==> src/rtl/serial_frame_tx_pkg.sv <==
// Shared encodings for the serial frame transmitter and its detector-side peers.
// The optional parity bit is enabled by SERIAL_FRAME_TX_PARITY_EN.
package serial_frame_pkg;

  localparam int STATE_W = 3;

  localparam logic [STATE_W-1:0] ST_IDLE   = 3'd0;
  localparam logic [STATE_W-1:0] ST_START  = 3'd1;
  localparam logic [STATE_W-1:0] ST_DATA   = 3'd2;
  localparam logic [STATE_W-1:0] ST_PARITY = 3'd3;
  localparam logic [STATE_W-1:0] ST_STOP   = 3'd4;

  // Line levels; the detector FSMs key on these same values.
  localparam logic START_BIT  = 1'b1;
  localparam logic STOP_BIT   = 1'b0;
  localparam logic IDLE_LEVEL = 1'b0;

  typedef enum logic [STATE_W-1:0] {
    IDLE   = ST_IDLE,
    START  = ST_START,
    DATA   = ST_DATA,
    PARITY = ST_PARITY,
    STOP   = ST_STOP
  } state_e;

  // Registered Moore outputs, computed together from the next state.
  typedef struct packed {
    logic dout;
    logic busy;
    logic ready;
  } tx_out_t;

  function automatic int cnt_w(input int w);
    return (w < 2) ? 1 : $clog2(w);
  endfunction

endpackage

==> src/rtl/serial_frame_tx_if.sv <==
// Parallel-in / serial-out bus of the frame transmitter.
// The slave modport is the transmitter side; the master is the word producer.
interface serial_frame_tx_if #(
  parameter int DATA_W = 8
);
  logic              din_valid;
  logic [DATA_W-1:0] din_data;
  logic              din_ready;
  logic              dout;
  logic              busy;

  modport master (
    output din_valid, din_data,
    input  din_ready, dout, busy
  );

  modport slave (
    input  din_valid, din_data,
    output din_ready, dout, busy
  );
endinterface

==> src/rtl/serial_frame_shreg.sv <==
// DATA_W-bit load / shift-left register feeding the serial line MSB-first.
// Load has priority over shift; async active-low clear.
module serial_frame_shreg #(
  parameter int DATA_W = 8
) (
  input  logic              i_clk,
  input  logic              i_rst_n,
  input  logic              i_load,
  input  logic              i_shift,
  input  logic [DATA_W-1:0] i_data,
  output logic              o_msb
);

  logic [DATA_W-1:0] r_q;

  always_ff @(posedge i_clk or negedge i_rst_n) begin
    if (!i_rst_n)     r_q <= '0;
    else if (i_load)  r_q <= i_data;
    else if (i_shift) r_q <= {r_q[DATA_W-2:0], 1'b0};
  end

  assign o_msb = r_q[DATA_W-1];

endmodule

==> src/rtl/serial_frame_tx.sv <==
// Framed bit-serial transmitter: start bit, data MSB-first, optional even parity
// (SERIAL_FRAME_TX_PARITY_EN), stop bit. All outputs are registered Moore outputs.
module serial_frame_tx
  import serial_frame_pkg::*;
#(
  parameter int DATA_W = 8
) (
  input  logic             clk,
  input  logic             rst,
  serial_frame_tx_if.slave bus
);

  localparam int              CNT_W    = cnt_w(DATA_W);
  localparam logic [CNT_W-1:0] LAST_CNT = CNT_W'(DATA_W - 1);

  state_e           r_state, w_state_nxt;
  logic [CNT_W-1:0] r_cnt, w_cnt_nxt;
  tx_out_t          r_out, w_out_nxt;
  logic             w_load, w_shift, w_msb, w_accept;

  serial_frame_shreg #(.DATA_W(DATA_W)) u_shreg (
    .i_clk   (clk),
    .i_rst_n (rst),
    .i_load  (w_load),
    .i_shift (w_shift),
    .i_data  (bus.din_data),
    .o_msb   (w_msb)
  );

  // din_ready is registered, so accepting only depends on the flop and din_valid.
  assign w_accept = bus.din_valid && r_out.ready;

`ifdef SERIAL_FRAME_TX_PARITY_EN
  logic r_par;

  always_ff @(posedge clk or negedge rst) begin
    if (!rst)        r_par <= 1'b0;
    else if (w_load) r_par <= ^bus.din_data;
  end
`endif

  always_ff @(posedge clk or negedge rst) begin
    if (!rst) begin
      r_state <= IDLE;
      r_cnt   <= '0;
      r_out   <= '0;
    end else begin
      r_state <= w_state_nxt;
      r_cnt   <= w_cnt_nxt;
      r_out   <= w_out_nxt;
    end
  end

  // Outputs are decoded from the next state, so each bit appears on the line
  // during the cycle that state occupies.
  always_comb begin
    w_state_nxt     = r_state;
    w_cnt_nxt       = r_cnt;
    w_load          = 1'b0;
    w_shift         = 1'b0;
    w_out_nxt.dout  = IDLE_LEVEL;
    w_out_nxt.busy  = 1'b1;
    w_out_nxt.ready = 1'b0;

    case (r_state)
      IDLE: begin
        if (w_accept) begin
          w_state_nxt    = START;
          w_load         = 1'b1;
          w_out_nxt.dout = START_BIT;
        end else begin
          w_out_nxt.busy  = 1'b0;
          w_out_nxt.ready = 1'b1;
        end
      end

      START: begin
        w_state_nxt    = DATA;
        w_cnt_nxt      = '0;
        w_out_nxt.dout = w_msb;
        w_shift        = 1'b1;
      end

      // The MSB already went out on leaving START; DATA emits the remaining bits.
      DATA: begin
        if (r_cnt == LAST_CNT) begin
`ifdef SERIAL_FRAME_TX_PARITY_EN
          w_state_nxt    = PARITY;
          w_out_nxt.dout = r_par;
`else
          w_state_nxt    = STOP;
          w_out_nxt.dout = STOP_BIT;
`endif
        end else begin
          w_out_nxt.dout = w_msb;
          w_shift        = 1'b1;
          w_cnt_nxt      = r_cnt + 1'b1;
        end
      end

`ifdef SERIAL_FRAME_TX_PARITY_EN
      PARITY: begin
        w_state_nxt    = STOP;
        w_out_nxt.dout = STOP_BIT;
      end
`endif

      STOP: begin
        w_state_nxt     = IDLE;
        w_cnt_nxt       = '0;
        w_out_nxt.busy  = 1'b0;
        w_out_nxt.ready = 1'b1;
      end

      default: begin
        w_state_nxt     = IDLE;
        w_cnt_nxt       = '0;
        w_out_nxt.busy  = 1'b0;
        w_out_nxt.ready = 1'b1;
      end
    endcase
  end

  assign bus.dout      = r_out.dout;
  assign bus.busy      = r_out.busy;
  assign bus.din_ready = r_out.ready;

endmodule

==> src/flat_wrapper.sv <==
// flat-port wrapper written by rule: the top's interface ports become plain ports
module serial_frame_tx_flat import serial_frame_pkg::*;
#(
  parameter int DATA_W = 8
)
  (clk, rst, bus_din_valid, bus_din_data, bus_din_ready, bus_dout, bus_busy);
  serial_frame_tx_if #(.DATA_W(DATA_W)) bus_i ();
  input  logic clk;
  input  logic rst;
  input wire logic [$bits(bus_i.din_valid)-1:0] bus_din_valid;
  input wire logic [$bits(bus_i.din_data)-1:0] bus_din_data;
  output wire logic [$bits(bus_i.din_ready)-1:0] bus_din_ready;
  output wire logic [$bits(bus_i.dout)-1:0] bus_dout;
  output wire logic [$bits(bus_i.busy)-1:0] bus_busy;
  assign bus_i.din_valid = bus_din_valid;
  assign bus_i.din_data = bus_din_data;
  assign bus_din_ready = bus_i.din_ready;
  assign bus_dout = bus_i.dout;
  assign bus_busy = bus_i.busy;
  serial_frame_tx #(.DATA_W(DATA_W)) u_core (.clk(clk), .rst(rst), .bus(bus_i));
endmodule
==> config.mk <==
export PLATFORM = asap7
export DESIGN_NAME = serial_frame_tx_flat
export DESIGN_NICKNAME = d
export VERILOG_FILES = /design/src/rtl/serial_frame_tx_pkg.sv /design/src/rtl/serial_frame_tx_if.sv /design/src/rtl/serial_frame_shreg.sv /design/src/rtl/serial_frame_tx.sv /design/src/flat_wrapper.sv
export SDC_FILE = /design/constraint.sdc
export NUM_CORES = 1
export LEC_CHECK = 0
export ABC_AREA = 1
export BUFFER_PORTS_ARGS = -buffer_cell BUFx2_ASAP7_75t_R
export CAP_MARGIN = 10
export CORE_ASPECT_RATIO = 0.9
export CORE_MARGIN = 1
export CORE_UTILIZATION = 45
export CORNER = TC
export CTS_BUF_LIST = BUFx4_ASAP7_75t_R BUFx8_ASAP7_75t_R
export CTS_CLUSTER_DIAMETER = 8
export DETAILED_ROUTE_END_ITERATION = 6
export GPL_ROUTABILITY_DRIVEN = 1
export HOLD_SLACK_MARGIN = 12.0
export PLACE_DENSITY = 0.68
export SLEW_MARGIN = 0
export SYNTH_ARGS = -nofsm -noshare
export SYNTH_HDL_FRONTEND = slang
export SYNTH_HIERARCHICAL = 1
export SYNTH_MINIMUM_KEEP_SIZE = 0
export SYNTH_SLANG_ARGS = --single-unit
==> constraint.sdc <==
# times in ps, capacitances in fF
create_clock -name clk -period 380 [get_ports clk]
set_input_delay 19 -clock clk [delete_from_list [all_inputs] [get_ports clk]]
set_output_delay 19 -clock clk [all_outputs]
set_load 1 [all_outputs]
# Word level (Yosys, flattened, before mapping)
# Cells that the tools add are included.
totals:
  in_bits: 11
  reg_bits: 17
  mem_count: 0
  wordCells: 35
  latchBits: 0
  romBits: 0
  mem_bits_rw: 0
classes:
  n_addsub: 1
  n_mux: 15
  order_cmp: 0
  multipliers: 0
  n_eq_ne: 6
  reduce_logical: 6
  n_shift: 0
  n_bitwise: 1
  div_mod_pow: 0
op_table:
  columns: ["op", "count"]
  rows:
  - ["$mux 8", 2]
  - ["$mux 3", 3]
  - ["$pmux 3 s3", 1]
  - ["$pmux 3 s2", 1]
  - ["$mux 1", 4]
  - ["$ne 2x1->1 const B", 2]
  - ["$pmux 2 s2", 1]
  - ["$reduce_and 2->1", 2]
  - ["$add 3x1->3 const B", 1]
  - ["$eq 3x1->1 const B", 1]
  - ["$eq 3x2->1 const B", 1]
  - ["$eq 3x3->1 const B", 1]
  - ["$logic_not 3->1", 1]
  - ["$pmux 1 s3", 1]
  - ["$mux 2", 1]
  - ["$ne 2x2->1 const B", 1]
  - ["$pmux 1 s2", 1]
  - ["$reduce_bool 2->1", 1]
  - ["$reduce_or 2->1", 1]
  - ["$logic_and 1x1->1", 1]
  - ["$not 1->1", 1]

# Logic depth before layout (Yosys ltp)
# Gate-level depths: netlist of run 1.
logic_depth:
  ltp_word: 5
  depth_mapped: 9
  depth_no_buf: 8

# Modules after synthesis
# The synthesis of run 1 kept the hierarchy.
by_module_without_submodules:
  columns: ["mod", "instances", "area_each_um2", "seq_area_each_um2", "cells_per_inst"]
  rows:
  - ["serial_frame_shreg", 1, 7.654, 3.033, 55]
  - ["serial_frame_tx", 1, 6.809, 3.412, 47]

# Worst setup path after synthesis of run 1
# Ideal clock, no wire load.
synth_timing:
  path_kind: "register to register"
  start: "reg u_core.r_state[0]"
  end: "reg u_core.u_shreg.r_q[1]"
  setup_slack_ps: 101.8
  period_less_slack_ps: 278.2
  stages_incl_launch_ff: 8
  required_ps: 359.0
  t_arrival_ps: 257.2
  cell_sequence: "DFFASRHQNx1 NAND2x2 NOR2x2 NAND2x2 INVx1 BUFx6f OR3x1 NAND2x2"
synth_via:
  elab_chain_cells: 3
  word_cells_on_any_way: 7
  cone_classes: "eq/ne: 2; mux: 3; reduce/logical: 2"
synth_lines:
  columns: ["element", "line_no", "source"]
  rows:
  - ["start: declaration", "serial_frame_tx.sv:16", "state_e r_state, w_state_nxt;"]
  - ["start signal: assignment", "serial_frame_tx.sv:48", "r_state <= w_state_nxt;"]
  - ["$logic_not 3->1 *", "serial_frame_tx.sv:65", "case (r_state)"]
  - ["$mux 1 *", "serial_frame_tx.sv:65", null]
  - ["named net u_core.w_load", "serial_frame_tx.sv:19", "logic w_load, w_shift, w_msb, w_accept;"]
  - ["$mux 8 / $reduce_bool 2->1 (equally long branches)", null, null]
  - ["end signal: assignment", "serial_frame_shreg.sv:18", "else if (i_load) r_q <= i_data;"]
  - ["end signal: assignment", "serial_frame_shreg.sv:19", "else if (i_shift) r_q <= {r_q[DATA_W-2:0], 1'b0};"]
  - ["end: declaration", "serial_frame_shreg.sv:14", "logic [DATA_W-1:0] r_q;"]
# Mark *: on every way through the listed nets, which the timed path passes. The rest lies on a longest branch.
# A chain may end at the register's enable or synchronous reset.

# Worst setup path in the final report of run 1
# Same ends and word-level chain as after synthesis.

==> results of run 1 <==
cells in the final DEF, fill, tap and decap left out, drive strengths merged:
cell type / instances
AND3: 1
AND2: 6
AOI21: 4
NAND3: 1
AO21: 1
NAND2: 18
OAI21: 9
OR3: 2
DFFASRHQN: 17
XOR2: 1
INV: 25
NOR2: 12
NOR3: 1
OAI22: 1
TIEHI: 17
BUF: 31
logic make-up after synthesis:
logic type	after synthesis	synth area share (%)
and+or+nand+nor	41	31.1
DFF	17	44.6
xor gates and xnor gates	1	1.11
AOI/OAI and AO/OA	15	12.1
other	2	0.605
buffers and inverters	26	10.5
per-layer routing:
| metal | share of wire [%] | track usage [%] |
|---|---|---|
| M3 | 47 | 9.65 |
| M6 | 0 | 0 |
| M4 | 7.5 | 1.55 |
| M5 | 4.0 | 1.96 |
| M2 | 41 | 12.1 |
| M7 | 0 | 0 |
power by group through the flow:
stage	registers (uW)	clock network, uW	logic [uW]
6_report	96.7	32.1	165
5_1_grt	98.1	34.7	175
4_1_cts	96.9	33.3	167
3_3_place_gp	97.9	0	162
2_1_floorplan	96.8	0	152
3_5_place_dp	98.5	0	164
through the flow:
stage / hold WS (ps) / util, % / std cells / instance area (um^2) / total power [uW]
after global routing: 14.7 / 60.2 / 185 / 18.4 / 308
after global placement: 31.3 / 55.7 / 167 / 17.0 / 260
after detailed placement: 31.9 / 55.7 / 167 / 17.0 / 262
after CTS: 14.0 / 60.2 / 185 / 18.4 / 297
after floorplan: -2.16 / - / 117 / 15.1 / 249
final: 13.8 / 60.2 / 185 / 18.4 / 294
worst reg2reg max path, stage delays in order, from the launching register on:
cell and delay (ps):
DFFASRHQNx1 77, NAND2x2 33, NOR2x2 17, NAND2x2 21
INVx1 46, BUFx3 44, OR3x1 38, NAND2x2 14
area by class of cell:
type                            instances  area, um^2
Timing Repair Buffer                   28        2.06
Tie cell                               17       0.744
Tap cell                               38        1.11
Clock buffer                            3       0.306
Clock inverter                          1      0.0583
Inverter                               24        1.22
Multi-Input combinational cell         57        6.42
Sequential cell                        17        6.44
Fill cell                             171        12.1
state kept, by name, indices dropped and copies added (netlist names):
signal	cells
u_core/r_cnt	3
u_core/u_shreg/r_q	8
u_core/bus.dout	1
u_core/bus.busy	1
u_core/r_state	3
u_core/bus.din_ready	1
synth_stat cells:
| library cell | instances | area share, % |
|---|---|---|
| NOR2x2 | 3 | 3.0 |
| NOR2x1 | 9 | 5.4 |
| INVx2 | 2 | 0.81 |
| INVx3 | 2 | 1.0 |
| NAND2x2 | 8 | 8.1 |
| INVx4 | 2 | 1.2 |
| OAI22x1 | 1 | 1.0 |
| OR3x1 | 2 | 1.2 |
| XOR2x2 | 1 | 1.1 |
| BUFx6f | 2 | 2.0 |
| INVx1 | 18 | 5.4 |
| AO21x1 | 1 | 0.60 |
| NOR3x1 | 1 | 1.1 |
| NAND3x2 | 1 | 2.0 |
| TIEHIx1 | 2 | 0.60 |
| NAND2x1 | 10 | 6.0 |
| AOI21x1 | 4 | 3.2 |
| DFFASRHQNx1 | 17 | 45 |
| OAI21x1 | 9 | 7.3 |
| AND2x2 | 6 | 3.6 |
| AND3x1 | 1 | 0.60 |
timing repair:
item	4_1_cts	5_1_grt
hold endpoints to repair	25	0
hold buffers	14	0
resized for setup	0	0
endpoints found under the setup margin	0	0
worst paths after layout:
path	start	slack [ps]	depth (start not counted)	to
setup / recovery	u_core/r_state[0]$_DFFE_PN0P_	73	7	u_core/u_shreg/r_q[1]$_DFFE_PN0P_
hold / removal	bus_din_valid	14	4	u_core/bus.dout$_DFF_PN0_
setup reg to reg	u_core/r_state[0]$_DFFE_PN0P_	73	7	u_core/u_shreg/r_q[1]$_DFFE_PN0P_
hold reg to reg	u_core/u_shreg/r_q[0]$_DFFE_PN0P_	58	1	u_core/u_shreg/r_q[0]$_DFFE_PN0P_
max in group asynchronous	rst	339	4	u_core/u_shreg/r_q[3]$_DFFE_PN0P_
min in group asynchronous	rst	18	4	u_core/r_cnt[1]$_DFFE_PN0P_
==> key figures, run 1 <==
Worst setup path
  – Kind of critical path: reg -> reg
  – CP max FO: 9
  – Slowest CP cell: DFFASRHQNx1
  – Cell family with the largest share of critical-path delay: simple AND/OR/NAND/NOR gates
  – CP Launch Type: flop
  – Critical path data required time: between 400 and 500 ps
  – Buffers and inverters on the worst path: 2
  – Critical Path AT: 341 ps
  – Slowest stage delay, CP: about 77 ps
  – Critical path endpoint category: flop
  – Cell Chain, Critical Path: NAND2x2 -> NOR2x2 -> NAND2x2 -> INVx1 -> BUFx3 -> OR3x1 -> NAND2x2
  – CP dominant cell by count: NAND2x2

STA
  – RSZ-0062 raised after global routing: no
  – Slew @ Worst Pin: about 96 ps
  – Max-slew violations: 0
  – Clk_skew: approximately 2.4 ps
  – Final WS setup: 72.7 ps
  – Period minus WS final: 307 ps
  – Post-Route Setup TNS: 0 ps
  – Fmax: about 3.3 GHz
  – # setup viols final: 0
  – Final Hold Vio Count: 0
  – Relative slew slack: 70.0%
  – Period utilization: 80.9%

Drt
  – DR WL M4: 15 um
  – DRT iter0 DRCs: 7
  – WL M3: 94 um
  – DRT M2 WL: 83 um
  – Routed WL per cell: 1.09 um
  – Routed Antenna Nets: 0
  – DR vias/cell: 4.76
  – DRT Pass-1 Iters: 2
  – Final wirelength: 201 um
  – Vias post-DR: 881
  – Number of remaining DRC errors: 0

GRT
  – Total track usage: 5.13%
  – First-pass GRT wire length: 369 um
  – Grt ovf: 0
  – Largest net degree at the start of global routing: 18
  – Vias in the first global route: 898

Synth
  – Mean post-synth cell area: approximately 0.14 um^2
  – Synth Cell Area: 14.5 um^2
  – Sequential area share after synthesis: 44.6%
  – Yosys warning total: 34
  – Post-Syn Instances: 102
  – Synth Register Bits: 17
  – Synth unique cells: 21

Power
  – Pwr dens: 16000 mW/mm^2
  – Clock network power share: between 10% and 20%
  – P_int: 157 uW
  – Net Sw Frac: 46.4%
  – Static Leak: between 0.01 and 0.015 uW
  – NetSw: 136 uW
  – VDD IR-drop max: 3.25 mV
  – Sequential Power Share: 32.9%
  – Logic pwr share: 56.2%

CTS
  – CTS tree: built
  – Clock root buffer: BUFx4
  – Setup Buffers After CTS: 0
  – CTS Buffer Depth: 2
  – Clk pin slew, worst setup/hold paths: 21 ps
  – H-tree levels: 1
  – Cts bufs inserted: 3
  – Worst-skew pair later-pin latency: 51 ps
  – Clock sink total: 17

Floorplan
  – Num rows: 19
  – I/O pin cnt: 14
  – Effective utilization at floorplan: 47.5%
  – Die area: 58.8 um^2
  – Die Width: roughly 8.0 um
  – Core Area: between 30 and 40 um^2
  – Vert. Die Dim: 7.38 um

Cells and area
  – Area delta synth->final: 26.9%
  – Share of cells above drive strength 1: 38.8%
  – Final net count: 159
  – Diodes inserted: 0

Status
  – Status: complete, no violations

Run
  – Max cap viols: 0

Placement
  – IO Port Bufs: 13
  – Final RePlAce weighted congestion: 0.464
  – Place WS: between 70 and 80 ps
  – DP Wirelength: 161 um

Worst hold path
  – Hold crit path type: in -> reg
No activity file was read; power rests on OpenSTA's default activity.
==> inputs of run 2 (changes only) <==
ABC_AREA = 0   (was 1)
PLACE_DENSITY = 0.69   (was 0.68)
clock period = 300 ps   (was 380 ps; I/O delays follow)
==> key figures, run 2 <==
Run
  – Max cap viols: 0

GRT
  – Vias in the first global route: around 850
  – Total track usage: under 10%
  – Grt ovf: 0
  – First-pass GRT wire length: 346 um
  – Largest net degree at the start of global routing: 18

Synth
  – Post-Syn Instances: 80
  – Mean post-synth cell area: 0.154 um^2
  – Yosys top cell area share: between 50% and 60%
  – Async SR Flop Fraction: 100%
  – Top post-synthesis cells by count: DFFASRHQNx1, INVx1, NAND2x1, OA211x2, AO21x1
  – Top-count cell post-synth: DFFASRHQNx1
  – Yosys warning total: 34
  – Top_reg_cell synth: DFFASRHQNx1
  – Top cells by area, synth: DFFASRHQNx1, OA211x2, NAND2x1, AO21x1, INVx1
  – Cell taking the most area after synthesis: DFFASRHQNx1
  – Sequential area share after synthesis: 52.4%
  – Synth Cell Area: 12.3 um^2
  – Synth Register Bits: 17
  – Synth unique cells: 23

Cells and area
  – Diodes inserted: 0
  – Most common cell after layout, fill and taps aside: BUFx2
  – Final net count: 144
  – Final Instance Area: 16.5 um^2
  – Leading cell types in the layout, fill and taps excluded: BUFx2, DFFASRHQNx1, TIEHIx1, INVx1, NAND2x1
  – Share of cells above drive strength 1: between 40% and 50%
  – Top reg by flops: u_core/u_shreg/r_q
  – Number of flip-flops under the largest register name: 8
  – Fin cells: ~170
  – Biggest regs: u_core/u_shreg/r_q x8, u_core/r_cnt x3, u_core/r_state x3
  – Area delta synth->final: 33.9%
  – Final core utilization: 62.1%

Worst setup path
  – Critical path endpoint category: flop
  – R2r setup slk: ~22 ps
  – Kind of critical path: reg -> reg
  – CP max FO: 15
  – CP Launch Type: flop
  – FF-to-FF path depth: 6
  – Critical path data required time: 346 ps
  – Critical Path AT: 324 ps

Floorplan
  – Vert. Die Dim: about 7 um
  – Effective utilization at floorplan: 46.4%
  – I/O pin cnt: 14
  – Die area: 52.2 um^2
  – Num rows: 18
  – Die Width: 7.51 um
  – Core Area: 26.5 um^2

Drt
  – Routed Antenna Nets: 0
  – Routed WL per cell: 1.18 um
  – DR vias/cell: between 5 and 6
  – DR WL M4: 8 um
  – Final wirelength: about 200 um
  – WL M3: 99 um
  – Number of remaining DRC errors: 0
  – Vias post-DR: 870
  – DRT Pass-1 Iters: 2
  – DRT M2 WL: 82 um
  – DRT iter0 DRCs: 16

STA
  – Clk_skew: roughly 3.3 ps
  – Final Hold Vio Count: 0
  – Hold slack: 13.6 ps
  – Period minus WS final: 278 ps
  – Max-slew violations: 0
  – Slew @ Worst Pin: 72.8 ps
  – # setup viols final: 0
  – RSZ-0062 raised after global routing: no
  – Fmax: 3.59 GHz
  – Period utilization: ~93%
  – Relative slew slack: between 70% and 80%
  – Post-Route Setup TNS: 0 ps

Placement
  – Cells after DPL: 143
  – IO Port Bufs: 13
  – Final RePlAce weighted congestion: 0.459
  – DP Wirelength: 133 um
  – Cell Area, Placed: 14.6 um^2

CTS
  – Clock root buffer: BUFx4
  – Post-CTS Hold Buffers: 21
  – Clock sink total: 17
  – CTS tree: built
  – Clk pin slew, worst setup/hold paths: around 21 ps
  – Cts repair resizes: 0
  – H-tree levels: 1
  – CTS Buffer Depth: 2
  – Cts bufs inserted: 3
  – Worst-skew pair later-pin latency: 51 ps
  – Setup Buffers After CTS: 0

Power
  – NetSw: 136 uW
  – VDD IR-drop max: 10.7 mV
  – Sequential Power Share: 35.7%
  – Pwr dens: approximately 24000 mW/mm^2
  – Clock network power share: 10.5%
  – Logic pwr share: 53.8%
  – Static Leak: 0.0101 uW
  – Net Sw Frac: 34.8%
  – P_int: 254 uW

Status
  – Status: complete, no violations

Worst hold path
  – Hold crit path type: in -> async
==> run 2: per-stage QoR <==
step           setup slack (ps)  total power [uW]
3_5_place_dp               28.5               344
5_1_grt                    15.8               404
4_1_cts                    24.7               389
2_1_floorplan              11.7               346
3_3_place_gp               33.1               341
6_report                   21.7               390
==> run 2: cell families after synthesis <==
group | share of synthesized area (%)
other cells | 0.712
xor+xnor | 1.30
simple gates | 16.1
flops | 52.4
compound gates | 19.7
buf+inv | 9.73
==> run 2: cell type report <==
class / count / area [um^2]
Fill cell: 156 / 10.0
Sequential cell: 17 / 6.44
Multi-Input combinational cell: 44 / 4.56
Timing Repair Buffer: 36 / 2.65
Tap cell: 36 / 1.05
Tie cell: 17 / 0.744
Inverter: 14 / 0.642
Clock buffer: 3 / 0.306
Clock inverter: 1 / 0.0583
==> run 2: metal layers <==
metal	GRT usage, %	share of wire (%)	up-vias
M7	0	0	-
M6	0	0	0
M5	2.58	4.0	0
M4	1.87	4.0	12
M3	9.95	50	28
M2	11.1	41	483
M1	-	-	347
==> run 2: final timing paths <==
path / start / to
max reg2reg: u_core/r_state[0]$_DFFE_PN0P_ / u_core/u_shreg/r_q[4]$_DFFE_PN0P_
min: rst / u_core/bus.busy$_DFF_PN0_
max: u_core/r_state[0]$_DFFE_PN0P_ / u_core/u_shreg/r_q[4]$_DFFE_PN0P_
min in group clk: bus_din_valid / u_core/r_state[0]$_DFFE_PN0P_
max in group asynchronous: rst / u_core/u_shreg/r_q[3]$_DFFE_PN0P_
min reg2reg: u_core/bus.din_ready$_DFF_PN0_ / u_core/r_state[0]$_DFFE_PN0P_
==> run 2: power by group through the flow <==
| stage | Sequential, uW | Clock, uW | Combinational (uW) |
|---|---|---|---|
| global route | 141 | 42.9 | 220 |
| finish | 139 | 40.8 | 210 |
| detailed placement | 141 | 0 | 203 |
| global placement | 141 | 0 | 200 |
| CTS | 139 | 41.4 | 209 |
| floorplan | 141 | 0 | 205 |
==> run 2: critical path, cell delays in order, from the launching register on <==
cell and delay (ps):
DFFASRHQNx1 72, XOR2x2 44, OA31x2 31, AND2x2 47
NAND2x1 14, OA211x2 37, AO21x2 26
